--- config.mk ---
export PLATFORM = asap7
export DESIGN_NAME = pc_unit
export DESIGN_NICKNAME = d
export VERILOG_FILES = /design/src/rtl/pc_unit.sv
export SDC_FILE = /design/constraint.sdc
export NUM_CORES = 1
export LEC_CHECK = 0
export BUFFER_PORTS_ARGS = -buffer_cell BUFx2_ASAP7_75t_R
export CORE_MARGIN = 2
export CORE_UTILIZATION = 26
export CORNER = TC
export DETAILED_ROUTE_END_ITERATION = 6
export PLACE_DENSITY = 0.43
export SETUP_SLACK_MARGIN = 50.0
export SLEW_MARGIN = 20
export SYNTH_ARGS = -nofsm -noshare
export SYNTH_HDL_FRONTEND = slang
export SYNTH_SLANG_ARGS = --single-unit
--- constraint.sdc ---
# times in ps, capacitances in fF
create_clock -name clk -period 800 [get_ports clk]
set_clock_uncertainty 10 [all_clocks]
set_input_delay 80 -clock clk [delete_from_list [all_inputs] [get_ports clk]]
set_output_delay 80 -clock clk [all_outputs]
set_load 2 [all_outputs]
--- src/rtl/pc_unit.sv ---
// pc_unit: fetch program counter with prioritised redirects, stall-latched redirect slot,
// and an optional return-address stack built only when PC_RAS_EN is defined.
module pc_unit #(
    parameter int                 WIDTH        = 32,
    parameter int                 STEP         = 4,
    parameter logic [WIDTH-1:0]   RESET_VECTOR = '0,
    parameter logic [WIDTH-1:0]   EXC_VECTOR   = WIDTH'(32'h80),
    parameter int                 RAS_DEPTH    = 4
) (
    input  logic             clk,
    input  logic             reset,
    input  logic             PCwriteEn,
    input  logic             exc_req,
    input  logic             branch_taken,
    input  logic [WIDTH-1:0] branch_target,
    input  logic             jump_en,
    input  logic [WIDTH-1:0] jump_target,
    input  logic             call_en,
    input  logic             ret_en,
    output logic [WIDTH-1:0] PC_out,
    output logic [WIDTH-1:0] PC_next_seq,
    output logic             redirect_pending,
    output logic             ras_empty,
    output logic             ras_full,
    output logic             ras_underflow
);
    localparam logic [WIDTH-1:0] MASK = ~(WIDTH'(STEP) - WIDTH'(1));

    function automatic logic [WIDTH-1:0] align(input logic [WIDTH-1:0] x);
        return x & MASK;
    endfunction

    logic [WIDTH-1:0] pc_q, pc_d, pend_pc_q, pend_pc_d;
    logic             pend_q, pend_d, pend_exc_q, pend_exc_d;
    logic             ras_act, ras_hit;
    logic [WIDTH-1:0] ras_top;

    assign PC_out           = pc_q;
    assign PC_next_seq      = pc_q + WIDTH'(STEP);
    assign redirect_pending = pend_q;
    assign ras_act          = PCwriteEn && !exc_req && !pend_q && !branch_taken;

    always_comb begin
        pc_d       = pc_q;
        pend_d     = pend_q;
        pend_exc_d = pend_exc_q;
        pend_pc_d  = pend_pc_q;
        if (PCwriteEn) begin
            pc_d = exc_req      ? align(EXC_VECTOR)    :
                   pend_q       ? pend_pc_q            :
                   branch_taken ? align(branch_target) :
                   jump_en      ? align(jump_target)   :
                   ras_hit      ? ras_top              : PC_next_seq;
            pend_d     = 1'b0;
            pend_exc_d = 1'b0;
        end else if (exc_req) begin
            pend_d     = 1'b1;
            pend_exc_d = 1'b1;
            pend_pc_d  = align(EXC_VECTOR);
        end else if ((branch_taken || jump_en) && !(pend_q && pend_exc_q)) begin
            // a latched exception is never displaced by a later branch or jump
            pend_d     = 1'b1;
            pend_exc_d = 1'b0;
            pend_pc_d  = branch_taken ? align(branch_target) : align(jump_target);
        end
    end

    always_ff @(posedge clk or posedge reset) begin
        if (reset) begin
            pc_q       <= RESET_VECTOR;
            pend_q     <= 1'b0;
            pend_exc_q <= 1'b0;
            pend_pc_q  <= '0;
        end else begin
            pc_q       <= pc_d;
            pend_q     <= pend_d;
            pend_exc_q <= pend_exc_d;
            pend_pc_q  <= pend_pc_d;
        end
    end

`ifdef PC_RAS_EN
    localparam int            AW   = $clog2(RAS_DEPTH);
    localparam logic [AW:0]   FULL = (AW+1)'(RAS_DEPTH);

    logic [WIDTH-1:0] stk_q [RAS_DEPTH];
    logic [WIDTH-1:0] stk_d [RAS_DEPTH];
    logic [AW-1:0]    tp_q, tp_d, tp_pop;
    logic [AW:0]      cnt_q, cnt_d, cnt_pop;
    logic             uf_q, uf_d, pop, push;

    assign pop           = ras_act && ret_en;
    assign push          = ras_act && call_en;
    assign ras_hit       = pop && cnt_q != '0;
    assign ras_top       = stk_q[tp_q];
    assign ras_empty     = cnt_q == '0;
    assign ras_full      = cnt_q == FULL;
    assign ras_underflow = uf_q;

    // circular stack: pushing when full advances over the oldest entry
    always_comb begin
        stk_d   = stk_q;
        tp_pop  = ras_hit ? tp_q - AW'(1) : tp_q;
        cnt_pop = ras_hit ? cnt_q - (AW+1)'(1) : cnt_q;
        tp_d    = push ? tp_pop + AW'(1) : tp_pop;
        cnt_d   = (push && cnt_pop != FULL) ? cnt_pop + (AW+1)'(1) : cnt_pop;
        uf_d    = pop && cnt_q == '0;
        if (push) stk_d[tp_d] = PC_next_seq;
    end

    always_ff @(posedge clk or posedge reset) begin
        if (reset) begin
            stk_q <= '{default: '0};
            tp_q  <= '0;
            cnt_q <= '0;
            uf_q  <= 1'b0;
        end else begin
            stk_q <= stk_d;
            tp_q  <= tp_d;
            cnt_q <= cnt_d;
            uf_q  <= uf_d;
        end
    end
`else
    logic unused_ras;

    assign ras_hit       = 1'b0;
    assign ras_top       = '0;
    assign ras_empty     = 1'b1;
    assign ras_full      = 1'b0;
    assign ras_underflow = 1'b0;
    assign unused_ras    = call_en ^ ret_en ^ ras_act;
`endif

endmodule

==> results.md, run 1 <==
Pwr:
- The final total power is 266 µW.
- The relative contribution of combinational cells to total power is 0.379.
- The switching power summed over all nets is 99.7 µW.
- In this run the power density over the cells is 3040 nW/µm².
- Cell internal power was estimated by the tool at 166 µW.
- Of the total power, the share spent switching nets is 0.375.
- The share of total power dissipated in sequential elements is 0.340.
- Across the VDD grid, the largest voltage drop is 0.623 mV.
- The share of total power in the clock network is 0.282.
- Summed over all cells, the static leakage comes to 0.0620 µW.

Final layout:
- The most common library cell in the layout ignoring fill and taps is BUFx2.
- The post-layout instance area is 87.5 µm².
- The register cell area after layout is 23.5 µm².
- The library cells used most frequently in the layout, excluding fill and tap cells, are 126 x BUFx2, 70 x INVx1, 63 x TIEHIx1.
- From synthesis to final layout, the design area changed by 19.2%.
- The fill cell total of the finished layout is 1397.
- The post-layout instance count excluding filler cells is 874.
- The net count of the finished layout is 821.
- 0 antenna diodes ended up in the layout.
- Summing all multi-input logic gate instances after layout gives 42.6 µm².
- The share of cells above drive strength 1 is 0.391.

GRT:
- Entering global routing, the biggest net connects 63 pins.
- The number of global-route vias before repair was 5879.
- The final global-route overflow total is 0.
- The global routing usage summed across all routing layers is 0.0666.
- The first global-routing pass estimated 3550 µm of wire.

Clock network:
- Gates resized during post-CTS repair numbered 0.
- The number of clock buffers added by TritonCTS is 9.
- Clock-pin slew was measured on the worst setup and hold paths at 20 ps.
- The later pin in the worst-skew pair is clocked with a latency of 63 ps.
- The maximum level of the CTS H-tree is 3.
- The post-CTS setup buffer count is 0.
- The CTS sink count is 62.
- The tree is rooted in a BUFx4.
- The number of buffers inserted by hold repair at cts is 0.
- The clock passes through at most 2 buffers.
- TritonCTS built the clock tree.

Logic synthesis:
- The number of synthesis warnings is 1.
- The area share of the leading cell type in the synthesized netlist is 0.320.
- After synthesis, the netlist uses 36 different library cells.
- The post-synthesis area per instance is 0.125 µm².
- After synthesis the netlist holds a flip-flop and latch count of 62.
- Of the synthesized area, sequential elements account for 0.320.
- In this run the cell area of the synthesized design comes to 73.4 µm².
- The largest total area in the synthesized netlist belongs to DFFASRHQNx1.
- After synthesis, the cell types taking the most area are DFFASRHQNx1 32%, AO21x1 6.8%, OA21x2 6.3%.
- The most used flip-flop cell after synthesis is DFFASRHQNx1.
- The cell count after synthesis is 589.
- The share of flip-flops with an asynchronous set or reset is 1.00.

STA:
- The final max-slew violation count is 0.
- Setup violations remaining at the end of the flow were counted as 0.
- In the finished design, the share of the clock period the worst path needs comes to 0.649.
- For the pin with the worst max-slew slack, the measured transition is 239 ps.
- The worst slew margin relative to its limit is 0.254.
- The fmax is 1920 MHz.
- In the final timing run, aggregate negative setup slack is 0 ps.
- The routed design could run at a clock period as short as 520 ps.
- The final hold violation count is 0.
- Setup repair after global routing left no endpoint under its margin.

Route:
- The number of design-rule violations left by the first detailed-router iteration is 156.
- For this block, wires on M2 add up to 957 µm.
- The post-detailed-route DRC marker count is 0.
- The number of optimization iterations in the first detailed-route pass is 4.
- The count of nets left with antenna violations once routing finished came out at 0.
- After detailed routing, the total wire length is 2450 µm.
- The M3 wire length is 1160 µm.
- After detailed routing, the average wire length per cell comes to 2.80 µm.
- The routed layout has 6252 vias.
- Detailed routing placed a total of 202 µm of wire on M4.
- The average vias per placed instance is 7.15.

Placed design:
- In this run the cell area measured after placement is 85.7 µm².
- Counting tap cells, the placed design contains a total of 860 instances.
- After legalization and detailed placement, the total HPWL measured 1740 µm.
- The number of port buffers is 126.
- The final weighted congestion in routability-driven placement is 0.552.

Worst setup path:
- The worst setup path is captured at an output port.
- The arrival time at the worst endpoint is 430 ps.
- The maximum fanout along the worst path is 26.
- The start of the worst register-to-register path is redirect_pending.
- Setup slack on the worst reg-to-reg path comes out at 372 ps.
- Measured in cells, the most critical reg-to-reg path has a length of 6.
- The type of origin of the critical path is a flop.
- The end of the worst register-to-register path is pend_pc_q[28].
- The worst endpoint required time is 710 ps.
- The worst setup path is of the reg2out kind.

Die:
- The region available for standard cell placement spans 276 µm².
- The overall die width is 20.8 µm.
- For this configuration, the core starts out at a cell density of 0.266.
- The floorplan has 61 rows.
- The vertical die dimension is 20.8 µm.
- The floorplan step defined a die boundary enclosing 433 µm².
- 140 I/O pins were placed.

Run status:
- The run finished with clean final reports.

Hold path:
- The worst min-delay path endpoint is pend_pc_q[5].
- The launch point of the worst hold path is jump_target[5].
- The number of cells on the worst hold path is 4.
- The tightest min-delay check is of the in2reg type.

Job:
- Across the run, the number of max-cap violations was 0.
cell type report:
cell class                 instances  share of cell area
clock buffer                      14              0.0205
inverter                          71              0.0357
multi-input combinational        402               0.487
sequential                        62               0.269
tap                              122              0.0407
tie                               69              0.0345
timing repair buffer             134               0.113
worst max path at each step:
stage	startpoint	end
floorplan	PC_out[2]	PC_next_seq[17]
global placement	exc_req	pend_pc_q[17]
detailed placement	exc_req	pend_pc_q[17]
CTS	PC_out[2]	PC_next_seq[21]
global route	PC_out[2]	PC_next_seq[21]
finish	PC_out[2]	PC_next_seq[29]
flip-flops by register name, summed over array words and instances (netlist names):
register	cells
PC_out	30
pend_exc_q	1
redirect_pending	1
pend_pc_q	30
cells in the mapped netlist (2+ instances only):
cell type and n:
INVx1 71, DFFASRHQNx1 62, AO21x1 57, BUFx2 47, OA21x2 45, OR3x1 43, NAND2x1 36, AND2x2 35
OAI21x1 31, OA211x2 20, OR4x1 19, XNOR2x2 18, AND3x1 13, NOR2x1 12, OR2x2 12, AOI21x1 9
OAI22x1 9, AO221x1 8, AO32x1 8, AND4x1 4, AO31x2 4, OA31x2 4, BUFx6f 3, NOR3x1 3
AND5x1 2, AO211x2 2, AO222x2 2, OR5x1 2
kinds of logic after synthesis:
| family | after synthesis | synth area share |
|---|---|---|
| other | 2 | 0.00119 |
| flip-flops | 62 | 0.320 |
| AND/OR/NAND/NOR | 182 | 0.227 |
| buffers and inverters | 123 | 0.0978 |
| XOR/XNOR | 19 | 0.0415 |
| AO/OA/AOI/OAI | 201 | 0.313 |
power groups by stage:
stage               sequential [µW]  combinational, µW  clock [µW]
finish                         90.2                101        74.8
global route                   91.1                106        78.0
CTS                            90.2                102        75.5
detailed placement             92.1                101           0
global placement               92.1                101           0
floorplan                      88.7               76.6           0
worst max-delay path, stage by stage, from the launching register on:
cell	delay, ps
DFFASRHQNx1	93
OR4x2	68
OR4x1	41
BUFx3	40
OR4x1	57
XNOR2x2	32
BUFx2	20
routing by layer:
metal,global-route usage,share of wire,vias up
M1,-,-,2293
M2,0.143,0.39,3523
M3,0.133,0.47,336
M4,0.0238,0.083,100
M5,0.0246,0.052,0
M6,0,0,0
M7,0,0,-
stage by stage:
| step | util | setup WS (ps) | hold WS (ps) |
|---|---|---|---|
| floorplan | - | 402 | 43.8 |
| global placement | 0.311 | 323 | 45.3 |
| detailed placement | 0.311 | 319 | 45.7 |
| CTS | 0.317 | 274 | 40.7 |
| global route | 0.317 | 263 | 41.1 |
| finish | 0.317 | 280 | 44.3 |
Note: power is estimated with default switching activity, not from simulation.
==> run 2, diff against run 1 <==
clock period = 520 ps   (was 800 ps; I/O delays follow)
==> run 2 against run 1 <==
Cell count increased by 1.6%. Global-route usage barely moved. Critical endpoint is now PC_next_seq[21]. Clock power rose by 43%. Critical path type unchanged. Wire length is 0.70% higher. Via count is 1.7% higher. Register-to-register slack got worse by 210 ps. Critical path depth did not move. Sequential share of layout area decreased by 0.34 points.
==> results.md, run 2 (same netlist as run 1, synthesis figures left out) <==
Pwr:
- The total internal power is 250 µW (+51%).
- The net switching fraction of the power is 0.381 (+0.00596).
- The peak supply drop is 0.921 mV (+48%).
- The leakage power summed over all cells is 0.0635 µW (+2.5%).
- The share of total power in the clock network is 0.264 (-0.018).
- The relative contribution of combinational cells to total power is 0.399 (+0.020).
- The portion of total power attributed to sequential cells was 0.337 (-0.003).
- The switching power summed over all nets is 154 µW (+55%).
- The total power density per cell area is 4560 nW/µm² (+50%).

Final layout:
- The fill cell total of the finished layout is 1443 (+3.3%).
- The most common library cell in the layout ignoring fill and taps is BUFx2.
- The area growth from synthesis to final layout is 20.8%.
- The share of cells above drive strength 1 came to 0.402 (+0.0111).
- The final antenna diode count is 0 (unchanged).
- In the layout the commonest cells are 131 x BUFx2, 70 x INVx1, 63 x TIEHIx1.
- The net count of the finished layout is 833 (+1.5%).

Worst setup path:
- The worst register-to-register path ends at PC_out[21].
- STA classifies the critical path endpoint as an output port.
- The worst endpoint required time came to 458 ps (-252 ps).
- The cell count of the worst reg-to-reg path was 6 (unchanged).
- The capturing element of the worst setup path is PC_next_seq[21].
- The arrival time at the worst endpoint was 390 ps (-39 ps).
- The worst setup path is launched from a flop.
- The worst register-to-register path begins at PC_out[5].
- The worst setup path is of the reg2out kind.
- The register-to-register path setup slack is 159 ps (-212 ps).
- The most critical setup path has its startpoint at PC_out[5].
- The maximum fanout along the worst path came to 26 (unchanged).

STA:
- The total negative slack for setup checks is 0 ps (unchanged).
- The slew at the pin closest to its max-slew limit is 221 ps (-17.7 ps).
- The hold slack was 11.4 ps (-32.9 ps).
- The final number of setup-violating endpoints is 0 (unchanged).
- For the finished layout, the period the worst path requires is 452 ps.
- Setup repair after global routing left no endpoint under its margin.
- For this run, the top clock speed supported by timing is 2210 MHz.
- The final hold violation count was 0 (unchanged).
- The period utilization is 0.869.
- The worst slew margin relative to its limit was 0.310 (+0.0552).
- The final max-slew violation count is 0 (unchanged).

Clock network:
- The clock input transition at the sequential cells of the worst setup and hold paths is 21 ps (about the same).
- The number of buffers added by the clock tree synthesis step is 9 (unchanged).
- The cell at the root of the clock tree is BUFx4.
- The number of buffers inserted by hold repair at cts is 0 (unchanged).
- The CTS sink count was 62 (unchanged).
- The clock tree from TritonCTS is built.
- The maximum level of the CTS H-tree was 3 (unchanged).
- The clock insertion delay at the later pin of the skew report is 63 ps (about the same).
- The maximum root-to-sink buffer count is 2 (unchanged).

Route:
- The routed wire length is 2460 µm (+0.70%).
- The number of nets with antenna violations after routing is 0 (unchanged).
- The post-detailed-route DRC marker count came to 0 (unchanged).
- The total number of vias is 6356 (+1.7%).
- The final routed wire length divided by cell count is 2.77 µm (-0.89%).
- The number of optimization iterations in the first detailed-route pass is 4 (unchanged).
- The number of design-rule violations left by the first detailed-router iteration was 163 (+4.5%).
- The average vias per placed instance is 7.16 (about the same).

Placed design:
- The half-perimeter wire length of the detailed placement result came to 1800 µm (+3.5%).
- The number of port buffers is 126 (unchanged).
- The final weighted congestion in routability-driven placement is 0.547 (-0.83%).

GRT:
- The wire length of the first global-routing pass is 3570 µm (+0.39%).
- The final global-route overflow total is 0 (unchanged).
- The global routing usage summed across all routing layers came to 0.0669 (+0.000232).
- The number of global-route vias before repair is 5977 (+1.7%).
- The pin count of the biggest net entering global routing is 48 (-24%).

Die:
- The number of placed I/O pins came to 140 (unchanged).
- The number of standard-cell rows in the floorplan came to 61 (unchanged).
- The core box area came to 276 µm² (unchanged).
- The starting utilization of the core area is 0.266 (unchanged).
- The overall die width is 20.8 µm (unchanged).
- The vertical die dimension is 20.8 µm (unchanged).
- The overall die area is 433 µm² (unchanged).

Hold path:
- The min-delay analysis places its worst path in the category in2async.

Job:
- The max-cap check violation count is 0 (unchanged).

Run status:
- The run finished with clean final reports.
==> run 2: layer usage <==
metal / track usage / routed length (µm)
M7: 0 / 0
M6: 0 / 0
M5: 0.0254 / 130
M4: 0.0215 / 202
M3: 0.136 / 1180
M2: 0.142 / 953
==> run 2: power groups by stage <==
stage                     logic, µW  registers [µW]  clock network, µW
after floorplan                 118             136                  0
after global placement          159             140                  0
after detailed placement        160             140                  0
after CTS                       162             137                109
after global routing            170             138                113
final                           161             136                107
==> run 2: worst min path at each step <==
stage | depth (start not counted) | to | slack, ps | startpoint
2_1_floorplan | 1 | pend_pc_q[18] | 44 | pend_pc_q[18]
3_3_place_gp | 1 | pend_pc_q[18] | 45 | pend_pc_q[18]
3_5_place_dp | 1 | pend_pc_q[25] | 46 | pend_pc_q[25]
4_1_cts | 4 | pend_pc_q[5] | 12 | jump_target[5]
5_1_grt | 2 | PC_out[13] | 12 | reset
6_report | 2 | PC_out[13] | 11 | reset
==> run 2: stage by stage <==
step           cell area [µm²]  power (µW)  instances   util  setup slack (ps)
2_1_floorplan             76.3         254        656      -               150
5_1_grt                   88.6         421        888  0.321              55.7
3_5_place_dp              86.6         300        868  0.314               109
4_1_cts                   88.4         407        886  0.321              53.6
3_3_place_gp              86.6         299        868  0.314               110
6_report                  88.6         404        888  0.321              67.9
==> run 2: worst max-delay path: stages (launching register included) <==
cell and delay (ps):
DFFASRHQNx1 68, OR4x2 61, OR4x1 42, BUFx4f 38
OR4x1 56, XNOR2x2 34, BUFx2 21
==> run 2: repair_timing <==
| action | CTS | global route |
|---|---|---|
| setup buffers | 2 | 2 |
| setup endpoints to repair | 8 | 4 |
| pin swaps | 0 | 1 |
| resized for setup | 0 | 2 |
==> run 2: layout make-up <==
class | instances | area [µm²] | area share
Tie cell | 69 | 3.02 | 0.0341
Sequential cell | 62 | 23.5 | 0.265
Inverter | 71 | 3.12 | 0.0352
Clock buffer | 16 | 1.66 | 0.0188
Tap cell | 122 | 3.56 | 0.0402
Timing Repair Buffer | 146 | 11.1 | 0.126
Multi-Input combinational cell | 402 | 42.6 | 0.481
==> run 3, diff against run 2 <==
CORE_UTILIZATION = 37   (was 26)
PLACE_DENSITY = 0.57   (was 0.43)
RECOVER_POWER = 50   (was default)
SETUP_SLACK_MARGIN = 10.0   (was 50.0)
==> run 3 against run 2 <==
Non-clock buffer count fell by 5. Global-route usage rose by 1.4 points. Final area fell by 1.4%. Largest cell class unchanged. Largest power group unchanged.
==> results.md, run 3 (same netlist as run 1, synthesis figures left out) <==
Run status:
- The run finished with clean final reports.

Worst setup path:
- The biggest cell delay along the critical path is 86 ps (+18 ps).
- The cell that appears most often on the critical path is OR4x2.
- STA classifies the critical path endpoint as an output port.
- The most critical setup path has its startpoint at PC_out[3].
- The setup path with the least slack is of type reg2out.
- For this design, the slowest cell found on the critical path is DFFASRHQNx1.
- The arrival time at the worst endpoint is 418 ps (+28 ps).
- The worst register-to-register path begins at PC_out[3].
- The critical path goes through OR4x2, OR4x2, BUFx3, NOR2x1, XNOR2x2, BUFx2.
- The type of origin of the critical path is a flop.
- The kind of cell with the highest combined delay along the critical path is simple AND/OR/NAND/NOR gates.
- The sum of buffers and inverters on the critical path was 2 (unchanged).
- The maximum fanout along the worst path was 13 (-50%).
- The worst endpoint required time is 458 ps (about the same).

Final layout:
- The net count of the finished layout was 828 (-0.60%).
- The area used by multi-input combinational logic was 42.6 µm² (about the same).
- The final antenna diode count is 0 (unchanged).
- Relative to the synthesized area, the layout overhead comes to 19.1%.
- Leaving out fill and tap cells, the most frequent cells in the layout are 131 x BUFx2, 71 x INVx1, 63 x TIEHIx1.
- The fill cell total of the finished layout is 1071 (-26%).
- The register cell area after layout came to 23.5 µm² (unchanged).
- The most common library cell in the layout ignoring fill and taps is BUFx2.
- The post-layout instance count excluding filler cells is 863 (-2.8%).
- The share of cells above drive strength 1 is 0.398 (-0.00393).

Pwr:
- The share of total power in the clock network is 0.261 (-0.003).
- The total power density per cell area was 4550 nW/µm² (-0.32%).
- The relative contribution of combinational cells to total power is 0.393 (-0.006).
- The portion of total power attributed to sequential cells is 0.346 (+0.009).
- The net switching fraction of the power was 0.388 (+0.00691).
- The leakage power summed over all cells is 0.0625 µW (-1.6%).
- The switching power summed over all nets is 154 µW (about the same).
- The total internal power is 243 µW (-2.8%).
- The peak supply drop is 1.31 mV (+42%).

Hold path:
- The worst hold path begins at jump_target[5].
- In this run the worst hold path is classified as in2reg.

GRT:
- The global routing usage summed across all routing layers came to 0.0808 (+0.0139).
- The number of global-route vias before repair is 5789 (-3.1%).
- The pin count of the biggest net entering global routing is 48 (unchanged).
- The wire length of the first global-routing pass is 3290 µm (-7.9%).
- The final global-route overflow total came to 0 (unchanged).

Route:
- The number of nets with antenna violations after routing is 0 (unchanged).
- The total number of vias is 6311 (-0.71%).
- The average vias per placed instance is 7.31 (+2.2%).
- The number of design-rule violations left by the first detailed-router iteration is 131 (-20%).
- The number of optimization iterations in the first detailed-route pass is 4 (unchanged).
- The routed wire length is 2210 µm (-10%).
- The post-detailed-route DRC marker count is 0 (unchanged).
- The final routed wire length divided by cell count is 2.57 µm (-7.5%).

Clock network:
- The CTS sink count is 62 (unchanged).
- The clock insertion delay at the later pin of the skew report came to 64 ps (about the same).
- The post-CTS setup buffer count is 0 (-2).
- CTS placed an instance of BUFx4 at the clock tree root.
- The maximum level of the CTS H-tree is 3 (unchanged).
- The maximum root-to-sink buffer count is 2 (unchanged).
- The clock input transition at the sequential cells of the worst setup and hold paths is 23 ps (+2 ps).
- TritonCTS built the clock tree.
- The number of buffers added by the clock tree synthesis step is 9 (unchanged).

Die:
- The overall die area is 327 µm² (-24%).
- The overall die width is 18.1 µm (-13%).
- The number of standard-cell rows in the floorplan is 51 (-16%).
- The number of placed I/O pins is 140 (unchanged).
- The core box area is 193 µm² (-30%).
- The starting utilization of the core area is 0.381 (+0.115).
- The vertical die dimension was 18.1 µm (-13%).

Placed design:
- The final weighted congestion in routability-driven placement is 0.590 (+7.9%).
- The cell count after placement is 847 (-2.4%).
- The number of port buffers is 126 (unchanged).
- The half-perimeter wire length of the detailed placement result came to 1620 µm (-10%).

STA:
- The total negative slack for setup checks was 0 ps (unchanged).
- The period utilization is 0.923 (+0.0533).
- The slew at the pin closest to its max-slew limit is 287 ps (+66.3 ps).
- The worst slew margin relative to its limit is 0.103 (-0.207).
- Setup repair after global routing left no endpoint under its margin.
- The fmax is 2080 MHz (-5.8%).
- The final max-slew violation count came to 0 (unchanged).
- The post-layout minimum cycle time is 480 ps (+27.7 ps).
- The final hold violation count is 0 (unchanged).
- The final number of setup-violating endpoints came to 0 (unchanged).

Job:
- The max-cap check violation count is 0 (unchanged).
==> run 3: tightest hold or removal path: stages <==
cell and delay, ps:
BUFx2 17, AOI21x1 11, OR3x1 16, OAI21x1 7
==> run 3: power groups by stage <==
| stage | Sequential, µW | Combinational (µW) | Clock (µW) |
|---|---|---|---|
| 2_1_floorplan | 136 | 118 | 0 |
| 3_3_place_gp | 140 | 156 | 0 |
| 3_5_place_dp | 140 | 157 | 0 |
| 4_1_cts | 137 | 157 | 104 |
| 5_1_grt | 138 | 164 | 110 |
| 6_report | 137 | 156 | 104 |
==> run 3: final cells by class <==
type | instances | share of cell area
clock inverter | 3 | 0.00250
tap | 102 | 0.0340
inverter | 71 | 0.0355
tie | 69 | 0.0345
sequential | 62 | 0.269
multi-input combinational | 402 | 0.488
timing repair buffer | 141 | 0.120
clock buffer | 13 | 0.0162
==> run 3: metal layers <==
layer  vias to the layer above  track usage  routed length, µm
M1                        2309            -                  -
M2                        3449        0.171                772
M3                         442        0.169               1090
M4                         111       0.0237                232
M5                           0       0.0288                121
M6                           0            0                  0
M7                           -            0                  0
==> run 3: path summary, 6_finish.rpt <==
| path | to | slack [ps] | depth (start not counted) |
|---|---|---|---|
| setup reg to reg | PC_out[31] | 130 | 6 |
| min in group asynchronous | PC_out[13] | 45 | 2 |
| setup / recovery | PC_next_seq[25] | 40 | 6 |
| max in group asynchronous | PC_out[30] | 278 | 3 |
| hold / removal | pend_pc_q[5] | 12 | 4 |
| hold reg to reg | pend_pc_q[4] | 45 | 1 |
==> run 3: stage by stage <==
step,util,hold WS (ps),area [µm²],worst slack (ps),power [µW]
final,0.454,12.2,87.4,40.1,397
after global routing,0.454,9.95,87.4,29.9,413
after CTS,0.454,5.39,87.4,21.6,399
after detailed placement,0.445,45.9,85.8,94.0,297
after global placement,0.445,45.4,85.8,96.1,296
after floorplan,-,43.8,76.3,150,254
==> run 3: timing repair <==
item	4_1_cts	5_1_grt
endpoints found under the setup margin	0	1
hold buffers	0	0
resized for setup	0	1
